`src/rtl/request_unit.sv`:
```
// -----------------------------------------------------------------------------
// request_unit
//
// Purpose:
//   Sequences memory requests for a multicycle datapath. It watches decoded
//   control (dREN/dWEN/halt) and the memory hit returns (ihit/dhit), then
//   drives the registered instruction/data requests, a one-cycle PC-advance
//   pulse, a sticky halt flag and a retired-instruction counter.
//
// Ports:
//   CLK          in   system clock, rising edge
//   RST          in   synchronous active-high reset
//   iREN         in   fetch request from decode (fetch always happens in FETCH)
//   dREN         in   decoded instruction is a load
//   dWEN         in   decoded instruction is a store
//   halt         in   decoded instruction is HALT or an overflow trap
//   ihit         in   instruction memory returned data this cycle
//   dhit         in   data memory completed its access this cycle
//   imemREN      out  instruction read request (registered)
//   dmemREN      out  data read request (registered)
//   dmemWEN      out  data write request (registered)
//   pc_en        out  one-cycle PC advance / commit pulse (registered)
//   halt_out     out  sticky halted flag
//   instr_count  out  instructions retired since reset, wraps silently
//   err_timeout  out  watchdog fired (tied to 0 unless REQ_TIMEOUT_EN)
//
// Optional build macro:
//   REQ_TIMEOUT_EN - adds a wait-cycle watchdog that forces HALTED with
//                    err_timeout set when no hit arrives for TIMEOUT_CYCLES.
// -----------------------------------------------------------------------------
module request_unit #(
    parameter int CNT_W          = 32,
    parameter int TIMEOUT_CYCLES = 1024
) (
    input  logic             CLK,
    input  logic             RST,
    input  logic             iREN,
    input  logic             dREN,
    input  logic             dWEN,
    input  logic             halt,
    input  logic             ihit,
    input  logic             dhit,
    output logic             imemREN,
    output logic             dmemREN,
    output logic             dmemWEN,
    output logic             pc_en,
    output logic             halt_out,
    output logic [CNT_W-1:0] instr_count,
    output logic             err_timeout
);

    typedef enum logic [1:0] {
        FETCH  = 2'd0,
        DATA   = 2'd1,
        HALTED = 2'd2
    } state_t;

    localparam logic [CNT_W-1:0] CNT_ONE = {{(CNT_W-1){1'b0}}, 1'b1};

    state_t           state_q, state_d;
    logic             imem_ren_q, imem_ren_d;
    logic             dmem_ren_q, dmem_ren_d;
    logic             dmem_wen_q, dmem_wen_d;
    logic             pc_en_q, pc_en_d;
    logic             halt_q, halt_d;
    logic [CNT_W-1:0] count_q, count_d;
    logic             hit_accepted;

    // Fetch is unconditional in FETCH, so iREN carries no information here.
    logic unused_inputs;
    assign unused_inputs = iREN ^ (TIMEOUT_CYCLES == 0);

`ifdef REQ_TIMEOUT_EN
    localparam int               WAIT_W     = $clog2(TIMEOUT_CYCLES + 1);
    localparam logic [WAIT_W-1:0] WAIT_LIMIT = WAIT_W'(TIMEOUT_CYCLES);
    localparam logic [WAIT_W-1:0] WAIT_ONE   = WAIT_W'(1);

    logic [WAIT_W-1:0] wait_q, wait_d;
    logic              err_q, err_d;
    logic              timeout_fire;
`endif

    // A hit only counts when the current state is waiting for it. An ihit
    // while pc_en is high belongs to the previous PC and is discarded.
    always_comb begin
        hit_accepted = 1'b0;
        case (state_q)
            FETCH:   hit_accepted = ihit && !pc_en_q;
            DATA:    hit_accepted = dhit;
            default: hit_accepted = 1'b0;
        endcase
    end

`ifdef REQ_TIMEOUT_EN
    // The hit wins when it lands in the same cycle the limit is reached.
    assign timeout_fire = ((state_q == FETCH) || (state_q == DATA)) &&
                          !hit_accepted && (wait_q == WAIT_LIMIT);
`endif

    always_comb begin
        state_d    = state_q;
        imem_ren_d = imem_ren_q;
        dmem_ren_d = dmem_ren_q;
        dmem_wen_d = dmem_wen_q;
        pc_en_d    = 1'b0;
        halt_d     = halt_q;
        count_d    = count_q;

        case (state_q)
            FETCH: begin
                if (hit_accepted) begin
                    // halt beats memory ops; a store beats a load
                    if (halt) begin
                        state_d    = HALTED;
                        imem_ren_d = 1'b0;
                        halt_d     = 1'b1;
                    end else if (dWEN) begin
                        state_d    = DATA;
                        imem_ren_d = 1'b0;
                        dmem_wen_d = 1'b1;
                    end else if (dREN) begin
                        state_d    = DATA;
                        imem_ren_d = 1'b0;
                        dmem_ren_d = 1'b1;
                    end else begin
                        imem_ren_d = 1'b1;
                        pc_en_d    = 1'b1;
                        count_d    = count_q + CNT_ONE;
                    end
                end
            end
            DATA: begin
                if (hit_accepted) begin
                    state_d    = FETCH;
                    imem_ren_d = 1'b1;
                    dmem_ren_d = 1'b0;
                    dmem_wen_d = 1'b0;
                    pc_en_d    = 1'b1;
                    count_d    = count_q + CNT_ONE;
                end
            end
            default: begin
                state_d    = HALTED;
                imem_ren_d = 1'b0;
                dmem_ren_d = 1'b0;
                dmem_wen_d = 1'b0;
                halt_d     = 1'b1;
            end
        endcase

`ifdef REQ_TIMEOUT_EN
        err_d = err_q;
        if (timeout_fire) begin
            state_d    = HALTED;
            imem_ren_d = 1'b0;
            dmem_ren_d = 1'b0;
            dmem_wen_d = 1'b0;
            pc_en_d    = 1'b0;
            halt_d     = 1'b1;
            err_d      = 1'b1;
        end

        // The wait counter measures cycles since the last progress event.
        if ((state_d != state_q) || hit_accepted) begin
            wait_d = '0;
        end else if ((state_q == FETCH) || (state_q == DATA)) begin
            wait_d = wait_q + WAIT_ONE;
        end else begin
            wait_d = wait_q;
        end
`endif
    end

    always_ff @(posedge CLK) begin
        if (RST) begin
            state_q    <= FETCH;
            imem_ren_q <= 1'b1;
            dmem_ren_q <= 1'b0;
            dmem_wen_q <= 1'b0;
            pc_en_q    <= 1'b0;
            halt_q     <= 1'b0;
            count_q    <= '0;
`ifdef REQ_TIMEOUT_EN
            wait_q     <= '0;
            err_q      <= 1'b0;
`endif
        end else begin
            state_q    <= state_d;
            imem_ren_q <= imem_ren_d;
            dmem_ren_q <= dmem_ren_d;
            dmem_wen_q <= dmem_wen_d;
            pc_en_q    <= pc_en_d;
            halt_q     <= halt_d;
            count_q    <= count_d;
`ifdef REQ_TIMEOUT_EN
            wait_q     <= wait_d;
            err_q      <= err_d;
`endif
        end
    end

    assign imemREN     = imem_ren_q;
    assign dmemREN     = dmem_ren_q;
    assign dmemWEN     = dmem_wen_q;
    assign pc_en       = pc_en_q;
    assign halt_out    = halt_q;
    assign instr_count = count_q;

`ifdef REQ_TIMEOUT_EN
    assign err_timeout = err_q;
`else
    assign err_timeout = 1'b0;
`endif

endmodule

```
`config.mk`:
```
export PLATFORM = ihp-sg13g2
export DESIGN_NAME = request_unit
export DESIGN_NICKNAME = d
export VERILOG_FILES = /design/src/rtl/request_unit.sv
export SDC_FILE = /design/constraint.sdc
export NUM_CORES = 1
export LEC_CHECK = 0
export BUFFER_PORTS_ARGS = -buffer_cell sg13g2_buf_2
export CAP_MARGIN = 25
export CORE_MARGIN = 20
export CORE_UTILIZATION = 40
export CTS_BUF_LIST = sg13g2_buf_8
export DETAILED_ROUTE_END_ITERATION = 6
export GPL_TIMING_DRIVEN = 1
export PLACE_DENSITY = 0.58
export SLEW_MARGIN = 25
export SYNTH_ARGS = -nofsm -noshare
export SYNTH_HDL_FRONTEND = slang
export SYNTH_SLANG_ARGS = --single-unit
```
`constraint.sdc`:
```
create_clock -name CLK -period 1.4 [get_ports CLK]
set_input_delay 0.14 -clock CLK [delete_from_list [all_inputs] [get_ports CLK]]
set_output_delay 0.14 -clock CLK [all_outputs]
set_load 0.01 [all_outputs]
```
==> results.ini, run 1 <==
[clock_network]
cts_max_level=3
insertion_delay_ps=170
clock-sinks=39
clock_path_buffers=2
clockRootBuffer=buf_8
path_clk_slew_ps=30
cts_tree=done
cts_buffers=9

[setup_path]
cp-end-kind=register
crit_path_max_fanout=8
crit_arrival_ps=1300
crit_type=register to register
worst_ep_required_time_ps=1440
cp-start-kind=register

[sta]
worst-slew-pin-transition_ps=288
rsz0062_at_grt=no
fin_ws_ps=138
hold_viol=0
period_needed_ps=1260
setup_violations=0
fmax_ghz=0.792
holdWs_ps=124
finalSetupTns_ps=0
skew_ps=3.33
period_share=0.902
drv_fanout=0
maxSlewViolCount=0
timing.slew.headroom=0.885

[detailed_routing]
dr.pass1.iters=4
detail_route.iter0.violations=66
metal3_wirelength_um=2960
post_drt_wl_per_cell_um=20.2
wl_metal2_um=3750
routed_wl_um=6740
viasPerCell=5.34
postRouteAntennaNets=0
metal4RoutedLength_um=36
drc=0
vias=1782

[die]
coreArea_um2=8750
taps=0
die_w_um=137
row_count=24
dieArea_um2=18800
die_h_um=137
ios=46
initial_core_util=0.430

[place]
io_buffer_count=43
place_ws_ps=15.7
dp_cells=320
gp_congestion=0.507
place_hpwl_um=5240

[finish]
fill_cells=519
instances_no_fill=334
diodes=0
fin_nets=343
register_area_um2=1910
area_growth_pct=25.0
drive_gt1_frac=0.183
multi_input_area_um2=1610

[outcome]
status=completed

[synthesis]
postSynthAreaPerCell_um2=16.3
ys_ff_latch=39
netlist-cell-type-count=25
synthCells=231
yosys_warnings=1
ys_seq_area_frac=0.508
syn_area_um2=3760

[worst_hold_path]
hp-class=input pin to register

[global_route]
antenna_found_initial=0
grt_usage=0.0509
grt_pass1_vias=1785
grt_max_degree=9
grt_pass1_wl_um=10800
grt-ovfl-total=0

[power_and_ir_drop]
leakage_nw=269
power.density_nw_per_um2=508
ir_drop_mv=3.03

[flow_run]
maxCapViolCount=0

cell families (layout without fill, tap and decap cells):
group           Yosys count  count (layout)  synth area share
mux                       1               1           0.00482
simple gates             91              91             0.244
flops                    39              39             0.508
buf+inv                  27              92            0.0598
compound gates           65              65             0.157
xor+xnor                  6               6            0.0231
other cells               2              40           0.00386
through the flow:
step | total power [mW] | cell area, um^2 | util
after global routing | 2.48 | 4700 | 0.538
final | 2.39 | 4700 | 0.538
after detailed placement | 1.63 | 4450 | 0.508
after CTS | 2.42 | 4660 | 0.533
after floorplan | 1.60 | 4040 | -
after global placement | 1.63 | 4450 | 0.508
critical path: stages, from the launching register on:
cell and delay, ps:
dfrbpq_1 170, or4_1 190, nor4_2 220, o21ai_1 110, buf_4 110, buf_2 110, or3_1 150, a21oi_1 70
flip-flops by register name (all words and copies together) (netlist names):
register	flops
dmemREN	1
dmemWEN	1
halt_out	1
imemREN	1
instr_count	32
pc_en	1
state_q	2
per-layer routing:
layer	track usage	vias to the layer above	part of all wire
Metal3	0.0819	10	0.44
Metal1	-	1013	-
Metal4	0	0	0.0053
Metal2	0.127	759	0.56
Metal5	0	-	0
worst paths after layout:
path	to	startpoint	cells after the start	slack, ps
setup reg to reg	instr_count[22]	state_q[1]	7	140
hold / removal	instr_count[21]	RST	2	120
setup / recovery	instr_count[22]	state_q[1]	7	140
hold reg to reg	dmemWEN	dmemWEN	2	280
layout make-up:
type | count | area share
Tie cell | 40 | 0.0617
Timing Repair Buffer | 68 | 0.127
Sequential cell | 39 | 0.406
Clock inverter | 1 | 0.00116
Multi-Input combinational cell | 163 | 0.343
Clock buffer | 9 | 0.0451
Inverter | 14 | 0.0162
cells in the final DEF, fill, tap and decap left out, drive strengths merged, types with 5 or more instances in the layout:
master | netlist | layout
or2 | 5 | 5
buf | 13 | 77
a21oi | 34 | 34
xnor2 | 5 | 5
nand3 | 9 | 9
tiehi | 1 | 39
or3 | 20 | 20
or4 | 5 | 5
nand4 | 11 | 11
o21ai | 31 | 31
dfrbpq | 39 | 39
inv | 14 | 15
nand2 | 11 | 11
nor2 | 16 | 16
Yosys cell counts, drive strengths merged:
library cell | n | area share
mux2 | 1 | 0.0048
nor4 | 2 | 0.0087
or3 | 20 | 0.068
or2 | 5 | 0.012
nand3 | 9 | 0.022
tielo | 1 | 0.0019
buf | 13 | 0.040
o21ai | 31 | 0.075
and2 | 4 | 0.0096
nor3 | 4 | 0.0096
or4 | 5 | 0.019
tiehi | 1 | 0.0019
xor2 | 1 | 0.0039
nor2b | 2 | 0.0048
a21oi | 34 | 0.082
nor2 | 16 | 0.031
nand4 | 11 | 0.032
inv | 14 | 0.020
nand2 | 11 | 0.021
and3 | 2 | 0.0068
dfrbpq | 39 | 0.51
xnor2 | 5 | 0.019
report_power, final:
part	internal (mW)	switching (mW)	total (mW)
clock	0.473	0.296	0.770
sequential	1.53	0.00729	1.54
combinational	0.0294	0.0543	0.0838
repair_timing:
item,in CTS,in global routing
setup buffers,0,4
hold buffers,0,0
setup endpoints to repair,0,10
gates resized for setup,0,3
Power figures use the tool's default switching activity.
==> run 2, diff against run 1 <==
- BUFFER_PORTS_ARGS: -buffer_cell sg13g2_buf_2 -> -buffer_cell sg13g2_buf_4
==> run 2 against run 1 <==
Die area did not move; cell count up 0.30%; sequential share of layout area decreased by 2.0 points; critical path depth grew 1; total power increased by 0.34%; sequential power barely moved; clock power hardly changed; count of clock-buffer cells in the layout did not move; fmax decreased by 3.3%; flip-flop and latch count did not move; largest cell class unchanged; routed wire length is 2.0% lower; combinational power grew 12%.
==> results.ini, run 2 (synthesis results as in run 1) <==
[detailed_routing]
post_drt_wl_per_cell_um=19.7
vias=1773
postRouteAntennaNets=0
detail_route.iter0.violations=49
viasPerCell=5.29
drc=0
routed_wl_um=6610
dr.pass1.iters=4

[clock_network]
path_clk_slew_ps=30
clockRootBuffer=buf_8
clock-sinks=39
clock_path_buffers=2
cts_tree=done
cts_max_level=3
insertion_delay_ps=170
cts_buffers=9
hold_buffers=0

[finish]
fill_cells=494
fin_nets=344
multi_input_area_um2=1620
register_area_um2=1910
diodes=0
drive_gt1_frac=0.182
final_common_cell=buf_4
largest_reg_flops=32
final_cell_mix=46 x buf_4, 39 x dfrbpq_1, 39 x tiehi
area_growth_pct=31.6
design_area_um2=4950

[setup_path]
critPathLaunch=state_q[1]
rrSetupSlack_ps=90
path_common_cell=buf_2
crit_path_end=instr_count[27]
cp_slowest_cell=or4_1
crit_path_max_fanout=8
cp-end-kind=register
crit_type=register to register
worst_ep_required_time_ps=1440
rr_worst_depth=8
crit_buf_inv=3
crit_chain=or4_1 -> nor4_2 -> buf_2 -> o21ai_1 -> buf_4 -> buf_2 -> or3_1 -> a21oi_1
critical-path-top-delay-family=simple AND/OR/NAND/NOR gates
crit_arrival_ps=1350
cp-start-kind=register
timing.rr.end=instr_count[27]
rr_startpoint=state_q[1]
cp.depth=8
cpPeakStageDelay_ps=230

[sta]
hold_viol=0
rsz0062_at_grt=no
finalSetupTns_ps=0
worst-slew-pin-transition_ps=295
timing.slew.headroom=0.882
drv_fanout=0
maxSlewViolCount=0
period_share=0.933
period_needed_ps=1310
setup_violations=0
skew_ps=3.43
fin_ws_ps=94.5
fmax_ghz=0.766
holdWs_ps=119

[global_route]
grt_usage=0.0513
grt_pass1_vias=1826
grt-ovfl-total=0
antenna_found_initial=0
grt_max_degree=9
grt_pass1_wl_um=10800

[die]
dieArea_um2=18800
ios=46
initial_core_util=0.430
coreArea_um2=8750
die_h_um=137
row_count=24
die_w_um=137
taps=0

[worst_hold_path]
hp-class=input pin to register

[outcome]
status=completed

[power_and_ir_drop]
power.density_nw_per_um2=484
leakage_nw=263
ir_drop_mv=3.64

[flow_run]
maxCapViolCount=0

[place]
place_hpwl_um=5140
place_area_um2=4720
place_ws_ps=68.3
io_buffer_count=43
gp_congestion=0.508

## run 2: final cells by class
cell class,instances,area share
clock inverters,1,0.00110
inverters,14,0.0154
tie cells,40,0.0586
flip-flops and latches,39,0.386
multi-input cells,163,0.326
clock buffers,9,0.0429
repair buffers,69,0.170
## run 2: worst min path at each step
stage | start | endpoint | slack [ps] | depth (start not counted)
after global routing | RST | state_q[1] | 110 | 2
after CTS | RST | state_q[1] | 110 | 2
after floorplan | dWEN | dmemWEN | 260 | 2
after detailed placement | dmemWEN | dmemWEN | 280 | 2
after global placement | dmemWEN | dmemWEN | 280 | 2
final | RST | instr_count[0] | 120 | 2
## run 2: layer usage
layer / vias up / wire length (um) / part of all wire / GRT usage
Metal1: 1020 / - / - / -
Metal2: 751 / 3730 / 0.56 / 0.127
Metal3: 2 / 2860 / 0.43 / 0.0832
Metal4: 0 / 22 / 0.0033 / 0
Metal5: - / 0 / 0 / 0
## run 2: report_power, final
part,internal (mW),switching (mW)
Clock,0.473,0.294
Sequential,1.53,0.00767
Combinational,0.0391,0.0547
## run 2: per-stage QoR
stage	total power [mW]	util	cells
3_3_place_gp	1.64	0.539	323
4_1_cts	2.43	0.564	333
5_1_grt	2.49	0.566	335
6_report	2.40	0.566	335
3_5_place_dp	1.64	0.539	323
2_1_floorplan	1.60	-	269
## run 2: timing repair
item / in CTS / in global routing
endpoints found under the setup margin: 0 / 8
resized for setup: 0 / 2
setup buffers: 0 / 2
==> run 3, diff against run 2 <==
- REMOVE_ABC_BUFFERS: default -> 1
==> run 3 against run 2 <==
Fmax is 0.87% higher; count of clock-buffer cells in the layout unchanged; hold slack better by 13 ps; final area shrank 0.44%; first-iteration DRC count grew 55%; clock skew is 1.9 ps lower; die area unchanged; core utilization fell by 0.25 points; flip-flop and latch count did not move; cell count down 0.60%; setup slack improved by 11 ps; critical path depth fell by 1.
==> results.ini, run 3 (synthesis results as in run 1) <==
[sta]
setup_violations=0
worst-slew-pin-transition_ps=217
period_needed_ps=1290
maxSlewViolCount=0
hold_viol=0
fmax_ghz=0.773
skew_ps=1.49
rsz0062_at_grt=no
drv_fanout=0
timing.slew.headroom=0.914
period_share=0.925

[die]
die_w_um=137
ios=46
row_count=24
dieArea_um2=18800
coreArea_um2=8750
die_h_um=137
initial_core_util=0.430
taps=0

[power_and_ir_drop]
power.internal_mw=2.04
comb_power_share=0.039
swShare=0.148
ir_drop_mv=5.95
seqPwrFrac=0.642
leakage_nw=266
clkPwrFrac=0.319
p_sw_mw=0.355
power.density_nw_per_um2=486
p_total_mw=2.40

[detailed_routing]
vias=1782
routed_wl_um=6960
drc=0
postRouteAntennaNets=0
wl_metal2_um=3880
metal3_wirelength_um=2980
viasPerCell=5.35
post_drt_wl_per_cell_um=20.9
metal4RoutedLength_um=94
dr.pass1.iters=4
detail_route.iter0.violations=76

[setup_path]
worst_ep_required_time_ps=1440
crit_arrival_ps=1340
crit_chain=or4_1 -> nor4_2 -> o21ai_1 -> buf_4 -> buf_2 -> or3_1 -> a21oi_1
crit_path_max_fanout=8
crit_buf_inv=2
critical-path-top-delay-family=simple AND/OR/NAND/NOR gates
cp-end-kind=register
crit_type=register to register
cp-start-kind=register
cpPeakStageDelay_ps=240
cp_slowest_cell=or4_1

[finish]
design_area_um2=4930
final_common_cell=buf_4
area_growth_pct=31.1
fin_nets=342
largest_reg_flops=32
drive_gt1_frac=0.180
final_cell_mix=45 x buf_4, 39 x dfrbpq_1, 39 x tiehi
diodes=0

[global_route]
antenna_found_initial=0
grt_max_degree=9
grt_usage=0.0532
grt-ovfl-total=0
grt_pass1_vias=1839
grt_pass1_wl_um=11300

[clock_network]
cts_tree=done
clockRootBuffer=buf_8
cts_setup_buffers=0
cts_max_level=3
insertion_delay_ps=170
clock_path_buffers=2
cts_buffers=9
path_clk_slew_ps=30
clock-sinks=39

[place]
place_area_um2=4700
place_hpwl_um=5510
gp_congestion=0.518
io_buffer_count=43

[outcome]
status=completed

[worst_hold_path]
hp-class=input pin to register

[flow_run]
maxCapViolCount=0

run 3: changes by cell type in the layout (fill, tap and decap cells not counted), sizes merged:
cell / previous run / this run
buf: 78 / 76
run 3: area by class of cell:
| class | instances | area, um^2 |
|---|---|---|
| Clock buffer | 9 | 212 |
| Clock inverter | 1 | 5.44 |
| Fill cell | 496 | 3820 |
| Inverter | 14 | 76.2 |
| Multi-Input combinational cell | 163 | 1620 |
| Sequential cell | 39 | 1910 |
| Tie cell | 40 | 290 |
| Timing Repair Buffer | 67 | 820 |
run 3: path summary, 6_finish.rpt:
path         cells after the start        from         endpoint  slack [ps]
max                              7  state_q[1]  instr_count[13]         110
min                              2         RST   instr_count[6]         130
max reg2reg                      7  state_q[1]  instr_count[13]         110
min reg2reg                      2     dmemREN          dmemREN         290
run 3: power by group through the flow:
stage | logic, mW | clock network [mW] | registers, mW
global placement | 0.0922 | 0 | 1.55
global route | 0.106 | 0.833 | 1.54
detailed placement | 0.0922 | 0 | 1.55
CTS | 0.0926 | 0.787 | 1.54
floorplan | 0.0384 | 0 | 1.55
finish | 0.0931 | 0.764 | 1.54
run 3: what timing repair did:
action / in CTS / in global routing
hold buffers: 0 / 0
resized for setup: 0 / 3
endpoints found under the setup margin: 0 / 5
run 3: through the flow:
step	setup slack, ps	setup TNS, ps	instances	hold WS, ps	utilization
global route	0.165	0	333	129	0.563
finish	106	0	333	132	0.563
floorplan	-208	-3480	256	193	-
detailed placement	66.4	0	323	283	0.537
CTS	75.4	0	333	125	0.562
global placement	62.5	0	323	288	0.537
run 3: routing by layer:
metal | global-route usage | share of wire
Metal4 | 0 | 0.014
Metal5 | 0 | 0
Metal2 | 0.135 | 0.56
Metal3 | 0.0836 | 0.43
